[src/rtl/fetch_unit.sv]
// Instruction-fetch stage: drives the I-memory request and next PC, and owns the IF/ID latch.
// Defining FETCH_PERF_EN adds fetch_miss_cnt_o, a saturating count of I-memory miss cycles.
module fetch_unit #(
  parameter int unsigned PC_STEP   = 4,
  parameter logic [31:0] NOP_INSTR = 32'h0000_0000
) (
  input  logic        CLK,
  input  logic        nRST,
  input  logic [31:0] pc_i,
  output logic [31:0] next_pc_o,
  output logic        pc_en_o,
  output logic        imem_ren_o,
  output logic [31:0] imem_addr_o,
  input  logic        ihit_i,
  input  logic [31:0] imem_load_i,
  input  logic        redirect_i,
  input  logic [31:0] redirect_pc_i,
  input  logic        id_stall_i,
  input  logic        halt_i,
  output logic        ifid_valid_o,
  output logic [31:0] ifid_instr_o,
  output logic [31:0] ifid_pc_o,
`ifdef FETCH_PERF_EN
  output logic [31:0] ifid_npc_o,
  output logic [31:0] fetch_miss_cnt_o
`else
  output logic [31:0] ifid_npc_o
`endif
);

  localparam logic [1:0] RUN        = 2'd0;
  localparam logic [1:0] REDIR_PEND = 2'd1;
  localparam logic [1:0] HALTED     = 2'd2;

  logic [1:0]  state_q, state_d;
  logic [31:0] pend_pc_q, pend_pc_d;
  logic        valid_q, valid_d;
  logic [31:0] instr_q, instr_d;
  logic [31:0] pc_q, pc_d;
  logic [31:0] npc_q, npc_d;
  logic [31:0] seq_pc;

  assign seq_pc      = pc_i + 32'(PC_STEP);
  assign imem_addr_o = pc_i;
  assign imem_ren_o  = (state_q != HALTED);

  always_comb begin
    state_d   = state_q;
    pend_pc_d = pend_pc_q;
    pc_en_o   = 1'b0;
    next_pc_o = pc_i;
    valid_d   = 1'b0;
    instr_d   = NOP_INSTR;
    pc_d      = 32'h0;
    npc_d     = 32'h0;

    case (state_q)
      RUN: begin
        if (halt_i) begin
          state_d = HALTED;
        end else if (redirect_i) begin
          if (ihit_i) begin
            pc_en_o   = 1'b1;
            next_pc_o = redirect_pc_i;
          end else begin
            pend_pc_d = redirect_pc_i;
            state_d   = REDIR_PEND;
          end
        end else if (id_stall_i) begin
          valid_d = valid_q;
          instr_d = instr_q;
          pc_d    = pc_q;
          npc_d   = npc_q;
        end else if (ihit_i) begin
          pc_en_o   = 1'b1;
          next_pc_o = seq_pc;
          valid_d   = 1'b1;
          instr_d   = imem_load_i;
          pc_d      = pc_i;
          npc_d     = seq_pc;
        end
      end
      REDIR_PEND: begin
        // IF/ID is a bubble here, so a decode stall has nothing to hold.
        if (halt_i) begin
          state_d = HALTED;
        end else begin
          if (redirect_i) pend_pc_d = redirect_pc_i;
          if (ihit_i) begin
            pc_en_o   = 1'b1;
            next_pc_o = redirect_i ? redirect_pc_i : pend_pc_q;
            state_d   = RUN;
          end
        end
      end
      HALTED: begin
        state_d = HALTED;
      end
      default: begin
        state_d = RUN;
      end
    endcase
  end

  always_ff @(posedge CLK or negedge nRST) begin
    if (!nRST) begin
      state_q   <= RUN;
      pend_pc_q <= 32'h0;
      valid_q   <= 1'b0;
      instr_q   <= NOP_INSTR;
      pc_q      <= 32'h0;
      npc_q     <= 32'h0;
    end else begin
      state_q   <= state_d;
      pend_pc_q <= pend_pc_d;
      valid_q   <= valid_d;
      instr_q   <= instr_d;
      pc_q      <= pc_d;
      npc_q     <= npc_d;
    end
  end

  assign ifid_valid_o = valid_q;
  assign ifid_instr_o = instr_q;
  assign ifid_pc_o    = pc_q;
  assign ifid_npc_o   = npc_q;

`ifdef FETCH_PERF_EN
  logic [31:0] miss_cnt_q;

  always_ff @(posedge CLK or negedge nRST) begin
    if (!nRST) begin
      miss_cnt_q <= 32'h0;
    end else if (imem_ren_o && !ihit_i && (miss_cnt_q != 32'hFFFF_FFFF)) begin
      miss_cnt_q <= miss_cnt_q + 32'd1;
    end
  end

  assign fetch_miss_cnt_o = miss_cnt_q;
`endif

endmodule

[config.mk]
export PLATFORM = ihp-sg13g2
export DESIGN_NAME = fetch_unit
export DESIGN_NICKNAME = d
export VERILOG_FILES = /design/src/rtl/fetch_unit.sv
export SDC_FILE = /design/constraint.sdc
export NUM_CORES = 1
export LEC_CHECK = 0
export BUFFER_PORTS_ARGS = -buffer_cell sg13g2_buf_1
export CAP_MARGIN = 20
export CORE_MARGIN = 25
export CORE_UTILIZATION = 56
export CTS_BUF_LIST = sg13g2_buf_8
export DETAILED_ROUTE_END_ITERATION = 8
export PLACE_DENSITY = 0.89
export REMOVE_ABC_BUFFERS = 1
export SLEW_MARGIN = 20
export SYNTH_ARGS = -nofsm -noshare
export SYNTH_HDL_FRONTEND = slang
export SYNTH_SLANG_ARGS = --single-unit
[constraint.sdc]
create_clock -name CLK -period 2.3 [get_ports CLK]
set_input_delay 0.345 -clock CLK [delete_from_list [all_inputs] [get_ports CLK]]
set_output_delay 0.345 -clock CLK [all_outputs]
set_load 0.05 [all_outputs]
==> impl_summary.log, run 1 <==
INFO  metric outcome = finished with violations
INFO  metric violations = fanout limit
INFO  metric dpl.cell_count = 973
INFO  metric timing.critical_path.arrival = 1760 ps
INFO  metric hold-path-cell-count = 3
INFO  metric vias_in_the_first_global_route = 6230
INFO  metric ir_worst_vdd = 4.816 mV
INFO  metric cp_data_required_time = around 2000 ps
INFO  metric main_combinational_cell_family_by_area_after_synthesis = compound AO/OA/AOI/OAI gates
INFO  metric filler_cell_count = approximately 910
INFO  metric rrSetupSlack = 520 ps
INFO  metric drt-wirelength-per-cell = 31.55 um
INFO  metric holdCritStartpoint = imem_load_i[31]
INFO  metric htree_num_levels = 5
INFO  metric dp_worst_setup_slack = around 230 ps
INFO  metric sequential_to_total_area_share_from_yosys_stat = a little over half
INFO  metric hold_slack = 232.9 ps
INFO  metric track_usage = between 10% and 20%
INFO  metric grt_remaining_overflow = 0
INFO  metric synth_cell_type_count = 32
INFO  metric syn-cell-area = 0.01208 sq mm
INFO  metric ctsLongestPathBuffers = 3
INFO  metric detailedPlacementHpwl = approximately 26 mm
INFO  metric post-route-worst-setup-slack = about 190 ps
INFO  metric clock-sinks = 129
INFO  metric detail-route-antenna-nets = 0
INFO  metric cts_inserted_buffers = around 50
INFO  metric drv_cap = 0
INFO  metric yosys.area.top_type_share = 52.33%
INFO  metric seq_cells_post_synth = 129
INFO  metric fp.coreArea = around 0.021 sq mm
INFO  metric drt_wl_total = about 32 mm
INFO  metric report.final.hold_viol_count = 0
INFO  metric die-width = about 200 um
INFO  metric report.final.setup_viol = 0
INFO  metric hold-path-endpoint = ifid_instr_o[31]
INFO  metric detail_route.vias_per_cell = 6.103
INFO  metric postLayoutCellArea = 0.01553 sq mm
INFO  metric synth.yosys.warnings = 1
INFO  metric gp_congestion = about 0.61
INFO  metric timing.clock.skew = between 10 and 15 ps
INFO  metric clock_tree_from_tritoncts = done
INFO  metric r2r_path_start = state_q[0]
INFO  metric rr_endpoint = ifid_pc_o[16]
INFO  metric number_of_tap_cells_inserted = 0
INFO  metric detail_route.drc_violations = 0
INFO  metric post-synth-top-area-cell = sg13g2_dfrbpq_1
INFO  metric max_fanout_violation_count = 1
INFO  metric finalWorstPathRequiredPeriod = around 2100 ps
INFO  metric synth_compound_gate_area_share = 15.49%
INFO  metric top_area_cells_in_the_synthesized_netlist = sg13g2_dfrbpq_1 (52%), sg13g2_a22oi_1 (8.6%), sg13g2_mux2_1 (5.9%)
INFO  metric clock.fmax = ~0.47 GHz
INFO  metric synth.area.mux_share = 5.859%
INFO  metric synthCells = 713
INFO  metric cts_hold_repair.buffers = 0
INFO  metric grt_first_pass_wirelength = 47.41 mm
INFO  metric die_h = 196.9 um
INFO  metric timing.hold.worst.class = in -> reg
INFO  metric drtPass1Iterations = 5
INFO  metric power.density_cell_area = 440.3 mW/mm^2
INFO  metric antenna_found_initial = 0
INFO  metric areaGrowthSynthToFinish = 28.58%
INFO  metric cellLeakagePower = between 400 and 500 nW
INFO  metric clk_pin_slew = 20 ps
INFO  metric post_synth_and_or_nand_nor_area_fraction = 12.33%
INFO  metric insertion_delay = 300 ps
INFO  metric dieArea = 0.03876 sq mm
INFO  metric start_util = 57.45%
INFO  metric worst_slew_margin_rel = between 80 and 90%
INFO  metric setup.worst_path.class = reg -> out
INFO  metric avgSynthCellArea = 16.94 sq um
INFO  metric setup_repair_after_global_routing_missed_its_margin = false
INFO  metric clk_root_buffer_cell = sg13g2_buf_8
INFO  metric final_cells = 1023
INFO  metric placementRows = 38
INFO  metric worstPathMaxFanout = 8
INFO  metric pin_count_of_the_biggest_net_entering_global_routing = 17
INFO  metric r2r.worst_path.cells = 8
INFO  metric layout-drive-gt1-share = 9.775%
INFO  metric worst_slew_pin_slew = 496.6 ps
INFO  metric drt_initial_violations = between 400 and 500
INFO  metric post-route-period-util = about nine tenths
INFO  metric post_dp_cell_area = 0.01437 sq mm
INFO  metric routed-via-count = 6243
INFO  metric critical_path_start_type = register
INFO  metric number_of_max_slew_violations_in_the_final_report = 0
INFO  metric pin_count = approximately 270
INFO  metric synth-xor-area-share = 2.764%
INFO  metric num-nets-final = roughly 1100
INFO  metric diodes = 0
INFO  metric port-buffer-count = 264
INFO  metric end_kind = output port
routing by layer:
metal	global-route usage [%]	wire length, um	up-vias
Metal5	0	16	-
Metal2	26.90	16470	2874
Metal3	17.50	14590	211
Metal1	-	-	3154
Metal4	0.1480	1208	4
logic make-up (layout without fill, tap and decap cells):
family / count (synthesis) / in the layout
buf+inv: 185 / 495
compound gates: 180 / 180
simple gates: 157 / 157
flops: 129 / 129
mux: 39 / 39
xor+xnor: 23 / 23
what timing repair did:
item / CTS / global route
endpoints found under the setup margin: 0 / 1
endpoints found under the hold margin: 0 / 0
gates resized for setup: 0 / 1
setup buffers: 0 / 0
registers in the layout (all words and copies together), names as in the netlist:
register      count
ifid_instr_o     32
ifid_npc_o       30
ifid_pc_o        32
ifid_valid_o      1
pend_pc_q        32
state_q           2
synthesized netlist by cell type:
| cell type | number |
|---|---|
| sg13g2_inv_1 | 87 |
| sg13g2_buf_8 | 5 |
| sg13g2_or3_1 | 7 |
| sg13g2_or2_1 | 2 |
| sg13g2_a21o_1 | 11 |
| sg13g2_nand3_1 | 18 |
| sg13g2_dfrbpq_1 | 129 |
| sg13g2_nor2_1 | 29 |
| sg13g2_or4_1 | 1 |
| sg13g2_nor4_2 | 5 |
| sg13g2_a221oi_1 | 5 |
| sg13g2_buf_2 | 21 |
| sg13g2_nor4_1 | 3 |
| sg13g2_buf_1 | 65 |
| sg13g2_nand2b_1 | 10 |
| sg13g2_nand2_2 | 1 |
| sg13g2_nand4_1 | 9 |
| sg13g2_mux2_1 | 39 |
| sg13g2_buf_4 | 7 |
| sg13g2_and3_1 | 3 |
| sg13g2_xor2_1 | 8 |
| sg13g2_o21ai_1 | 49 |
| sg13g2_xnor2_1 | 15 |
| sg13g2_and4_1 | 4 |
| sg13g2_nor3_1 | 7 |
| sg13g2_a21oi_1 | 19 |
| sg13g2_nand2_1 | 38 |
| sg13g2_nor2b_1 | 4 |
| sg13g2_a22oi_1 | 96 |
| sg13g2_nor3_2 | 3 |
| sg13g2_nand3b_1 | 4 |
| sg13g2_and2_1 | 9 |
worst max path at each step:
stage                          start             to  cells after the start
after floorplan           redirect_i  next_pc_o[25]                      4
after global placement       pc_i[7]  next_pc_o[31]                      7
after detailed placement     pc_i[7]  next_pc_o[18]                      8
after CTS                 state_q[0]  next_pc_o[21]                      9
after global routing      state_q[0]  next_pc_o[31]                      7
final                     state_q[0]  next_pc_o[25]                      8
layout make-up:
type                       instances  area [sq um]  area share, %
multi-input combinational        399          4405          28.36
clock buffer                      49          1156          7.441
sequential                       129          6320          40.68
clock inverter                     1         5.443        0.03504
inverter                          87         473.6          3.049
timing repair buffer             358          3173          20.43
worst max-delay path: stages, from the launching register on:
cell,delay [ps]
sg13g2_dfrbpq_1,220
sg13g2_buf_1,150
sg13g2_nor2b_1,450
sg13g2_buf_2,220
sg13g2_a22oi_1,60
sg13g2_nor2_1,70
sg13g2_a21oi_1,50
sg13g2_o21ai_1,100
sg13g2_buf_8,140
where the power goes:
part	switching, mW	total (mW)	internal (mW)
Clock	0.737	2.29	1.56
Sequential	0.107	3.57	3.46
Combinational	0.569	0.980	0.411
through the flow:
| step | total power, mW | utilization (%) | TNS (ps) |
|---|---|---|---|
| floorplan | 4.062 | - | -347.7 |
| global placement | 4.523 | 68.33 | 0 |
| detailed placement | 4.556 | 68.33 | 0 |
| CTS | 6.850 | 73.86 | 0 |
| global route | 7.042 | 73.87 | 0 |
| finish | 6.839 | 73.87 | 0 |
layout by cell type (no fill, tap or decap), drive strengths merged:
cell and n:
nand2b 10, xor2 8, or3 7, a221oi 5
a22oi 96, xnor2 15, or2 2, and3 3
nor2 29, a21o 11, o21ai 49, buf 407
nand4 9, nor4 8, or4 1, nand3b 4
inv 88, dfrbpq 129, mux2 39, and4 4
a21oi 19, and2 9, nand2 39, nand3 18
nor2b 4, nor3 10
Power figures use the tool's default switching activity.
==> run 2, diff against run 1 <==
--- a/config.mk
+++ b/config.mk
@@ -7,11 +7,13 @@
 export LEC_CHECK = 0
 export BUFFER_PORTS_ARGS = -buffer_cell sg13g2_buf_1
 export CAP_MARGIN = 20
+export CELL_PAD_IN_SITES_DETAIL_PLACEMENT = 0
+export CELL_PAD_IN_SITES_GLOBAL_PLACEMENT = 1
 export CORE_MARGIN = 25
-export CORE_UTILIZATION = 56
+export CORE_UTILIZATION = 43
 export CTS_BUF_LIST = sg13g2_buf_8
 export DETAILED_ROUTE_END_ITERATION = 8
-export PLACE_DENSITY = 0.89
+export PLACE_DENSITY_LB_ADDON = 0.1
 export REMOVE_ABC_BUFFERS = 1
 export SLEW_MARGIN = 20
 export SYNTH_ARGS = -nofsm -noshare
==> run 2 against run 1 <==
Largest power group unchanged. Clock-buffer cell count unchanged. Sequential share of layout area is 0.071 points lower. Utilization fell by 17 points. Register-to-register slack better by 90 ps. Largest cell class unchanged. Cell count about the same. Worst setup slack got worse by 54 ps. The run still ends with fanout limit unresolved.
==> impl_summary.log, run 2 (synthesis results as in run 1) <==
INFO  metric number_of_max_slew_violations_in_the_final_report = 0
INFO  metric post-route-worst-setup-slack = roughly 140 ps
INFO  metric detail-route-antenna-nets = 0
INFO  metric worst_slew_margin_rel = between 70% and 80%
INFO  metric setup.worst_path.class = in -> out
INFO  metric die-width = roughly 220 um
INFO  metric leading_cell_type_in_the_layout_fill_and_taps_excluded = sg13g2_buf_1
INFO  metric end_kind = output port
INFO  metric dieArea = 0.04735 sq mm
INFO  metric timing.critical_path.arrival = around 1800 ps
INFO  metric path_cells = buf_1 -> nand4_1 -> buf_1 -> or4_1 -> or3_1 -> mux2_1 -> nand4_1 -> buf_8
INFO  metric drt-wirelength-per-cell = between 30 and 40 um
INFO  metric drt_initial_violations = 220
INFO  metric diodes = 0
INFO  metric clk_root_buffer_cell = sg13g2_buf_8
INFO  metric final_cell_mix = sg13g2_buf_1 (314), sg13g2_dfrbpq_1 (129), sg13g2_a22oi_1 (96)
INFO  metric report.final.setup_viol = 0
INFO  metric detailedPlacementHpwl = 28.11 mm
INFO  metric clock.fmax = between 0.4 and 0.5 GHz
INFO  metric setup_repair_after_global_routing_missed_its_margin = false
INFO  metric critPathMaxStageDelay = roughly 310 ps
INFO  metric fp.coreArea = 0.02715 sq mm
INFO  metric layout-drive-gt1-share = roughly 10%
INFO  metric gp_congestion = 0.5852
INFO  metric num-nets-final = 1127
INFO  metric clock-sinks = about 130
INFO  metric pin_count_of_the_biggest_net_entering_global_routing = 17
INFO  metric cts_hold_repair.buffers = 0
INFO  metric clk_pin_slew = 30 ps
INFO  metric grt_first_pass_wirelength = 50.36 mm
INFO  metric drt_wl_total = between 30 and 40 mm
INFO  metric cts_setup_buffers = 0
INFO  metric hold_slack = approximately 230 ps
INFO  metric total_power = about 6.9 mW
INFO  metric dp_worst_setup_slack = ~160 ps
INFO  metric die_h = 217.6 um
INFO  metric violations = fanout limit
INFO  metric post-route-period-util = 94.04%
INFO  metric antenna_found_initial = 0
INFO  metric track_usage = about a tenth
INFO  metric cts_inserted_buffers = 49
INFO  metric max_fanout_violation_count = 1
INFO  metric placementRows = 43
INFO  metric number_of_tap_cells_inserted = 0
INFO  metric ir_worst_vdd = 5.020 mV
INFO  metric cellLeakagePower = 811.2 nW
INFO  metric timing.clock.skew = 5.144 ps
INFO  metric insertion_delay = 300 ps
INFO  metric power.density_cell_area = 440.4 mW/mm^2
INFO  metric clock_tree_from_tritoncts = done
INFO  metric areaGrowthSynthToFinish = 28.81%
INFO  metric htree_num_levels = 5
INFO  metric start_util = roughly 44%
INFO  metric worst_slew_pin_slew = 523.2 ps
INFO  metric timing.hold.worst.class = in -> reg
INFO  metric final_cells = 1024
INFO  metric final_core_util = a little under three fifths
INFO  metric cp_data_required_time = between 1500 and 2000 ps
INFO  metric grt_remaining_overflow = 0
INFO  metric report.final.hold_viol_count = 0
INFO  metric drv_cap = 0
INFO  metric detail_route.drc_violations = 0
INFO  metric drtPass1Iterations = 5
INFO  metric port-buffer-count = ~260
INFO  metric timing.critical_path.slowest_stage_cell = sg13g2_or4_1
INFO  metric finalWorstPathRequiredPeriod = ~2200 ps
INFO  metric detail_route.vias_per_cell = approximately 6.0
INFO  metric critical_path_start_type = input pin
INFO  metric cts_resized = 0
INFO  metric routed-via-count = 6154
INFO  metric worstPathMaxFanout = 7
INFO  metric ctsLongestPathBuffers = 3
INFO  metric outcome = finished with violations
INFO  metric vias_in_the_first_global_route = 6580
INFO  metric pin_count = 265
INFO  metric dpl.cell_count = 974
[run 2: through the flow]
step                      instance area (sq um)  setup TNS [ps]
after global routing                      15560               0
after detailed placement                  14400               0
after global placement                    14400               0
after floorplan                           11200          -347.7
after CTS                                 15560               0
final                                     15560               0
[run 2: worst max-delay path, delay by kind of cell]
kind	cells	cell delay (ps)
muxes	1	160
buffers and inverters	3	440
and+or+nand+nor	4	870
[run 2: worst paths after layout]
check	to	slack, ps	cells past startpoint	start
max reg2reg	ifid_instr_o[23]	610	8	state_q[1]
max	next_pc_o[31]	140	8	pc_i[4]
max in group asynchronous	pend_pc_q[26]	1240	4	nRST
min reg2reg	ifid_npc_o[24]	280	2	ifid_npc_o[24]
min	ifid_instr_o[31]	230	3	imem_load_i[31]
min in group asynchronous	ifid_instr_o[20]	480	2	nRST
[run 2: report_power, final]
group | total (mW) | switching (mW) | internal [mW]
combinational | 0.983 | 0.569 | 0.414
clock | 2.31 | 0.750 | 1.56
sequential | 3.56 | 0.103 | 3.46
total | 6.85 | 1.42 | 5.43
[run 2: final cells by class]
type,instances,area (sq um)
flip-flops and latches,129,6320
multi-input cells,399,4405
clock buffers,49,1156
clock inverters,1,5.443
fillers,1534,11590
inverters,87,473.6
repair buffers,359,3201
[run 2: layer usage]
metal | vias to the layer above | routed length (um) | track usage (%)
Metal5 | - | 0 | 0
Metal4 | 0 | 660 | 0.08271
Metal3 | 118 | 15960 | 15.79
Metal2 | 2884 | 17670 | 22.85
Metal1 | 3152 | - | -
==> run 3, diff against run 2 <==
--- a/config.mk
+++ b/config.mk
@@ -10,12 +10,12 @@
 export CELL_PAD_IN_SITES_DETAIL_PLACEMENT = 0
 export CELL_PAD_IN_SITES_GLOBAL_PLACEMENT = 1
 export CORE_MARGIN = 25
-export CORE_UTILIZATION = 43
+export CORE_UTILIZATION = 40
 export CTS_BUF_LIST = sg13g2_buf_8
 export DETAILED_ROUTE_END_ITERATION = 8
 export PLACE_DENSITY_LB_ADDON = 0.1
 export REMOVE_ABC_BUFFERS = 1
-export SLEW_MARGIN = 20
+export SETUP_SLACK_MARGIN = 0.2
 export SYNTH_ARGS = -nofsm -noshare
 export SYNTH_HDL_FRONTEND = slang
 export SYNTH_SLANG_ARGS = --single-unit
==> constraint.sdc (replaced) <==
create_clock -name CLK -period 2 [get_ports CLK]
set_input_delay 0.3 -clock CLK [delete_from_list [all_inputs] [get_ports CLK]]
set_output_delay 0.3 -clock CLK [all_outputs]
set_load 0.05 [all_outputs]
==> run 3 against run 2 <==
Design area increased by 6.3%. Clock-buffer cell count unchanged. Worst hold slack got worse by 43 ps. Register-to-register slack got worse by 210 ps. The flow still finishes with violations (fanout limit). Flip-flop and latch count unchanged. Via count increased by 6.6%. Worst setup slack got worse by 41 ps. Utilization decreased by 1.2 points. Clock skew about the same. Global-route usage decreased by 0.14 points.
==> impl_summary.log, run 3 (synthesis results as in run 1) <==
INFO  metric outcome = finished with violations
INFO  metric violations = fanout limit
INFO  metric end_kind = register
INFO  metric max_fanout_violation_count = 1
INFO  metric diodes = 0
INFO  metric clk_pin_slew = 20 ps
INFO  metric clock-sinks = 129
INFO  metric hold_slack = 187.2 ps
INFO  metric finalWorstPathRequiredPeriod = roughly 1900 ps
INFO  metric setup.worst_path.class = in -> reg
INFO  metric clock_tree_from_tritoncts = done
INFO  metric dieArea = 0.05008 sq mm
INFO  metric final_cell_mix = sg13g2_buf_1 (353), sg13g2_dfrbpq_1 (127), sg13g2_buf_8 (98)
INFO  metric report.final.setup_viol = 0
INFO  metric track_usage = 9.356%
INFO  metric detail_route.drc_violations = 0
INFO  metric switching_share = 20.91%
INFO  metric gp_congestion = 0.5758
INFO  metric drt_initial_violations = 276
INFO  metric final_cells = 1101
INFO  metric number_of_max_slew_violations_in_the_final_report = 0
INFO  metric internal_power = 6.298 mW
INFO  metric cts_inserted_buffers = 49
INFO  metric total_switching_power = 1.665 mW
INFO  metric ir_worst_vdd = 13.30 mV
INFO  metric detail_route.vias_per_cell = 5.958
INFO  metric vias_in_the_first_global_route = 6874
INFO  metric p_comb_share = 15.1%
INFO  metric drt-wirelength-per-cell = approximately 33 um
INFO  metric start_util = 40.98%
INFO  metric seq_power_share = 51.5%
INFO  metric dp_worst_setup_slack = just over 40 ps
INFO  metric pin_count = 265
INFO  metric grt_first_pass_wirelength = 52.82 mm
INFO  metric timing.hold.worst.class = in -> reg
INFO  metric worstPathMaxFanout = 4
INFO  metric path_cells = buf_1 -> nand4_1 -> buf_4 -> or3_2 -> buf_8 -> nor4_2 -> xnor2_1 -> buf_1 -> buf_1 -> buf_2 -> buf_1 -> buf_1 -> buf_1 -> buf_1 -> buf_2 -> buf_2 -> buf_1 -> buf_1 -> o21ai_1
INFO  metric critical_path_start_type = input pin
INFO  metric num-nets-final = 1204
INFO  metric die_h = 223.8 um
INFO  metric power_frac_clock = 33.4%
INFO  metric fp.coreArea = 0.02947 sq mm
INFO  metric drt_wl_total = about 36 mm
INFO  metric postLayoutCellArea = 0.01655 sq mm
INFO  metric total_power = approximately 8.0 mW
INFO  metric report.final.hold_viol_count = 0
INFO  metric cp_data_required_time = 2160 ps
INFO  metric detail-route-antenna-nets = 0
INFO  metric timing.critical_path.arrival = 2070 ps
INFO  metric detailedPlacementHpwl = 29.15 mm
INFO  metric leading_cell_type_in_the_layout_fill_and_taps_excluded = sg13g2_buf_1
INFO  metric drv_cap = 0
INFO  metric sum_of_negative_setup_slack = 0 ps
INFO  metric port-buffer-count = 264
INFO  metric post-route-period-util = between 90% and 100%
INFO  metric antenna_found_initial = 0
INFO  metric power.density_cell_area = 481.3 mW/mm^2
INFO  metric most_used_cell_along_the_critical_path = sg13g2_buf_1
INFO  metric timing.critical_path.buf_inv = 14
INFO  metric timing.critical_path.slowest_stage_cell = sg13g2_or3_2
INFO  metric final_core_util = 56.14%
INFO  metric pin_count_of_the_biggest_net_entering_global_routing = 17
INFO  metric grt_remaining_overflow = 0
INFO  metric clk_root_buffer_cell = sg13g2_buf_8
INFO  metric critPathMaxStageDelay = ~190 ps
INFO  metric clock.fmax = 0.5251 GHz
INFO  metric areaGrowthSynthToFinish = 36.98%
INFO  metric layout-drive-gt1-share = between 10% and 20%
INFO  metric placementRows = 45
INFO  metric path_delay_family = buffers and inverters
INFO  metric worst_slew_margin_rel = 89.43%
INFO  metric post_dp_cell_area = 0.01466 sq mm
INFO  metric ctsLongestPathBuffers = 3
INFO  metric drtPass1Iterations = 4
INFO  metric routed-via-count = 6560
INFO  metric cellLeakagePower = approximately 910 nW
INFO  metric post-route-worst-setup-slack = 95.74 ps
INFO  metric setup_repair_after_global_routing_missed_its_margin = true
INFO  metric insertion_delay = 300 ps
INFO  metric die-width = 223.8 um
INFO  metric number_of_tap_cells_inserted = 0
INFO  metric htree_num_levels = 5
INFO  metric worst_slew_pin_slew = 265.1 ps
INFO  metric dpl.cell_count = 1003
INFO  metric timing.clock.skew = 4.977 ps
## run 3: cell count changes in the layout (fill, tap and decap cells not counted), moves of 2 or more
cell	change
sg13g2_buf_8	+14
sg13g2_nand2_1	-3
sg13g2_nor2_1	-3
sg13g2_nor3_1	-2
sg13g2_buf_2	+16
sg13g2_nor3_2	+2
sg13g2_dfrbpq_1	-2
sg13g2_buf_1	+39
sg13g2_buf_4	+7
sg13g2_dfrbpq_2	+2
sg13g2_nor2_2	+3
sg13g2_nor4_2	+3
sg13g2_nor4_1	-3
sg13g2_nand2_2	+3
## run 3: final timing paths
path / end / startpoint / depth (start not counted) / slack [ps]
setup reg to reg: ifid_npc_o[5] / state_q[1] / 9 / 400
hold / removal: ifid_instr_o[20] / imem_load_i[20] / 3 / 190
min in group asynchronous: ifid_instr_o[20] / nRST / 2 / 460
setup / recovery: ifid_npc_o[22] / pc_i[9] / 19 / 100
max in group asynchronous: ifid_pc_o[29] / nRST / 4 / 1060
hold reg to reg: ifid_npc_o[23] / ifid_npc_o[23] / 2 / 280
## run 3: timing repair
action | 4_1_cts | 5_1_grt
pin swaps | 18 | 24
setup buffers | 27 | 21
setup endpoints to repair | 31 | 31
hold buffers | 0 | 0
resized for setup | 20 | 36
## run 3: per-layer routing
metal	wire, um	share of wire, %	global-route usage [%]	up-vias
Metal5	66	0.18	0	-
Metal3	16260	45	15.22	142
Metal1	-	-	-	3313
Metal4	794	2.2	0.08586	10
Metal2	19120	53	22.90	3095
## run 3: worst register-to-register path, stage by stage (launching register included)
cell,delay [ps]
sg13g2_dfrbpq_2,210
sg13g2_buf_1,80
sg13g2_or2_1,170
sg13g2_nor2_1,170
sg13g2_and2_1,260
sg13g2_buf_8,150
sg13g2_buf_2,110
sg13g2_buf_1,180
sg13g2_a22oi_1,110
sg13g2_inv_1,40
## run 3: cell type report
| cell class | instances | area, sq um |
|---|---|---|
| Clock inverter | 1 | 5.443 |
| Fill cell | 1658 | 12930 |
| Timing Repair Buffer | 436 | 4106 |
| Clock buffer | 49 | 1156 |
| Sequential cell | 129 | 6323 |
| Inverter | 87 | 473.6 |
| Multi-Input combinational cell | 399 | 4483 |
## run 3: power groups by stage
stage	Clock [mW]	Combinational (mW)	Sequential, mW
2_1_floorplan	0	0.529	4.14
4_1_cts	2.69	1.17	4.10
5_1_grt	2.82	1.29	4.13
3_3_place_gp	0	1.14	4.11
6_report	2.66	1.20	4.10
3_5_place_dp	0	1.15	4.12
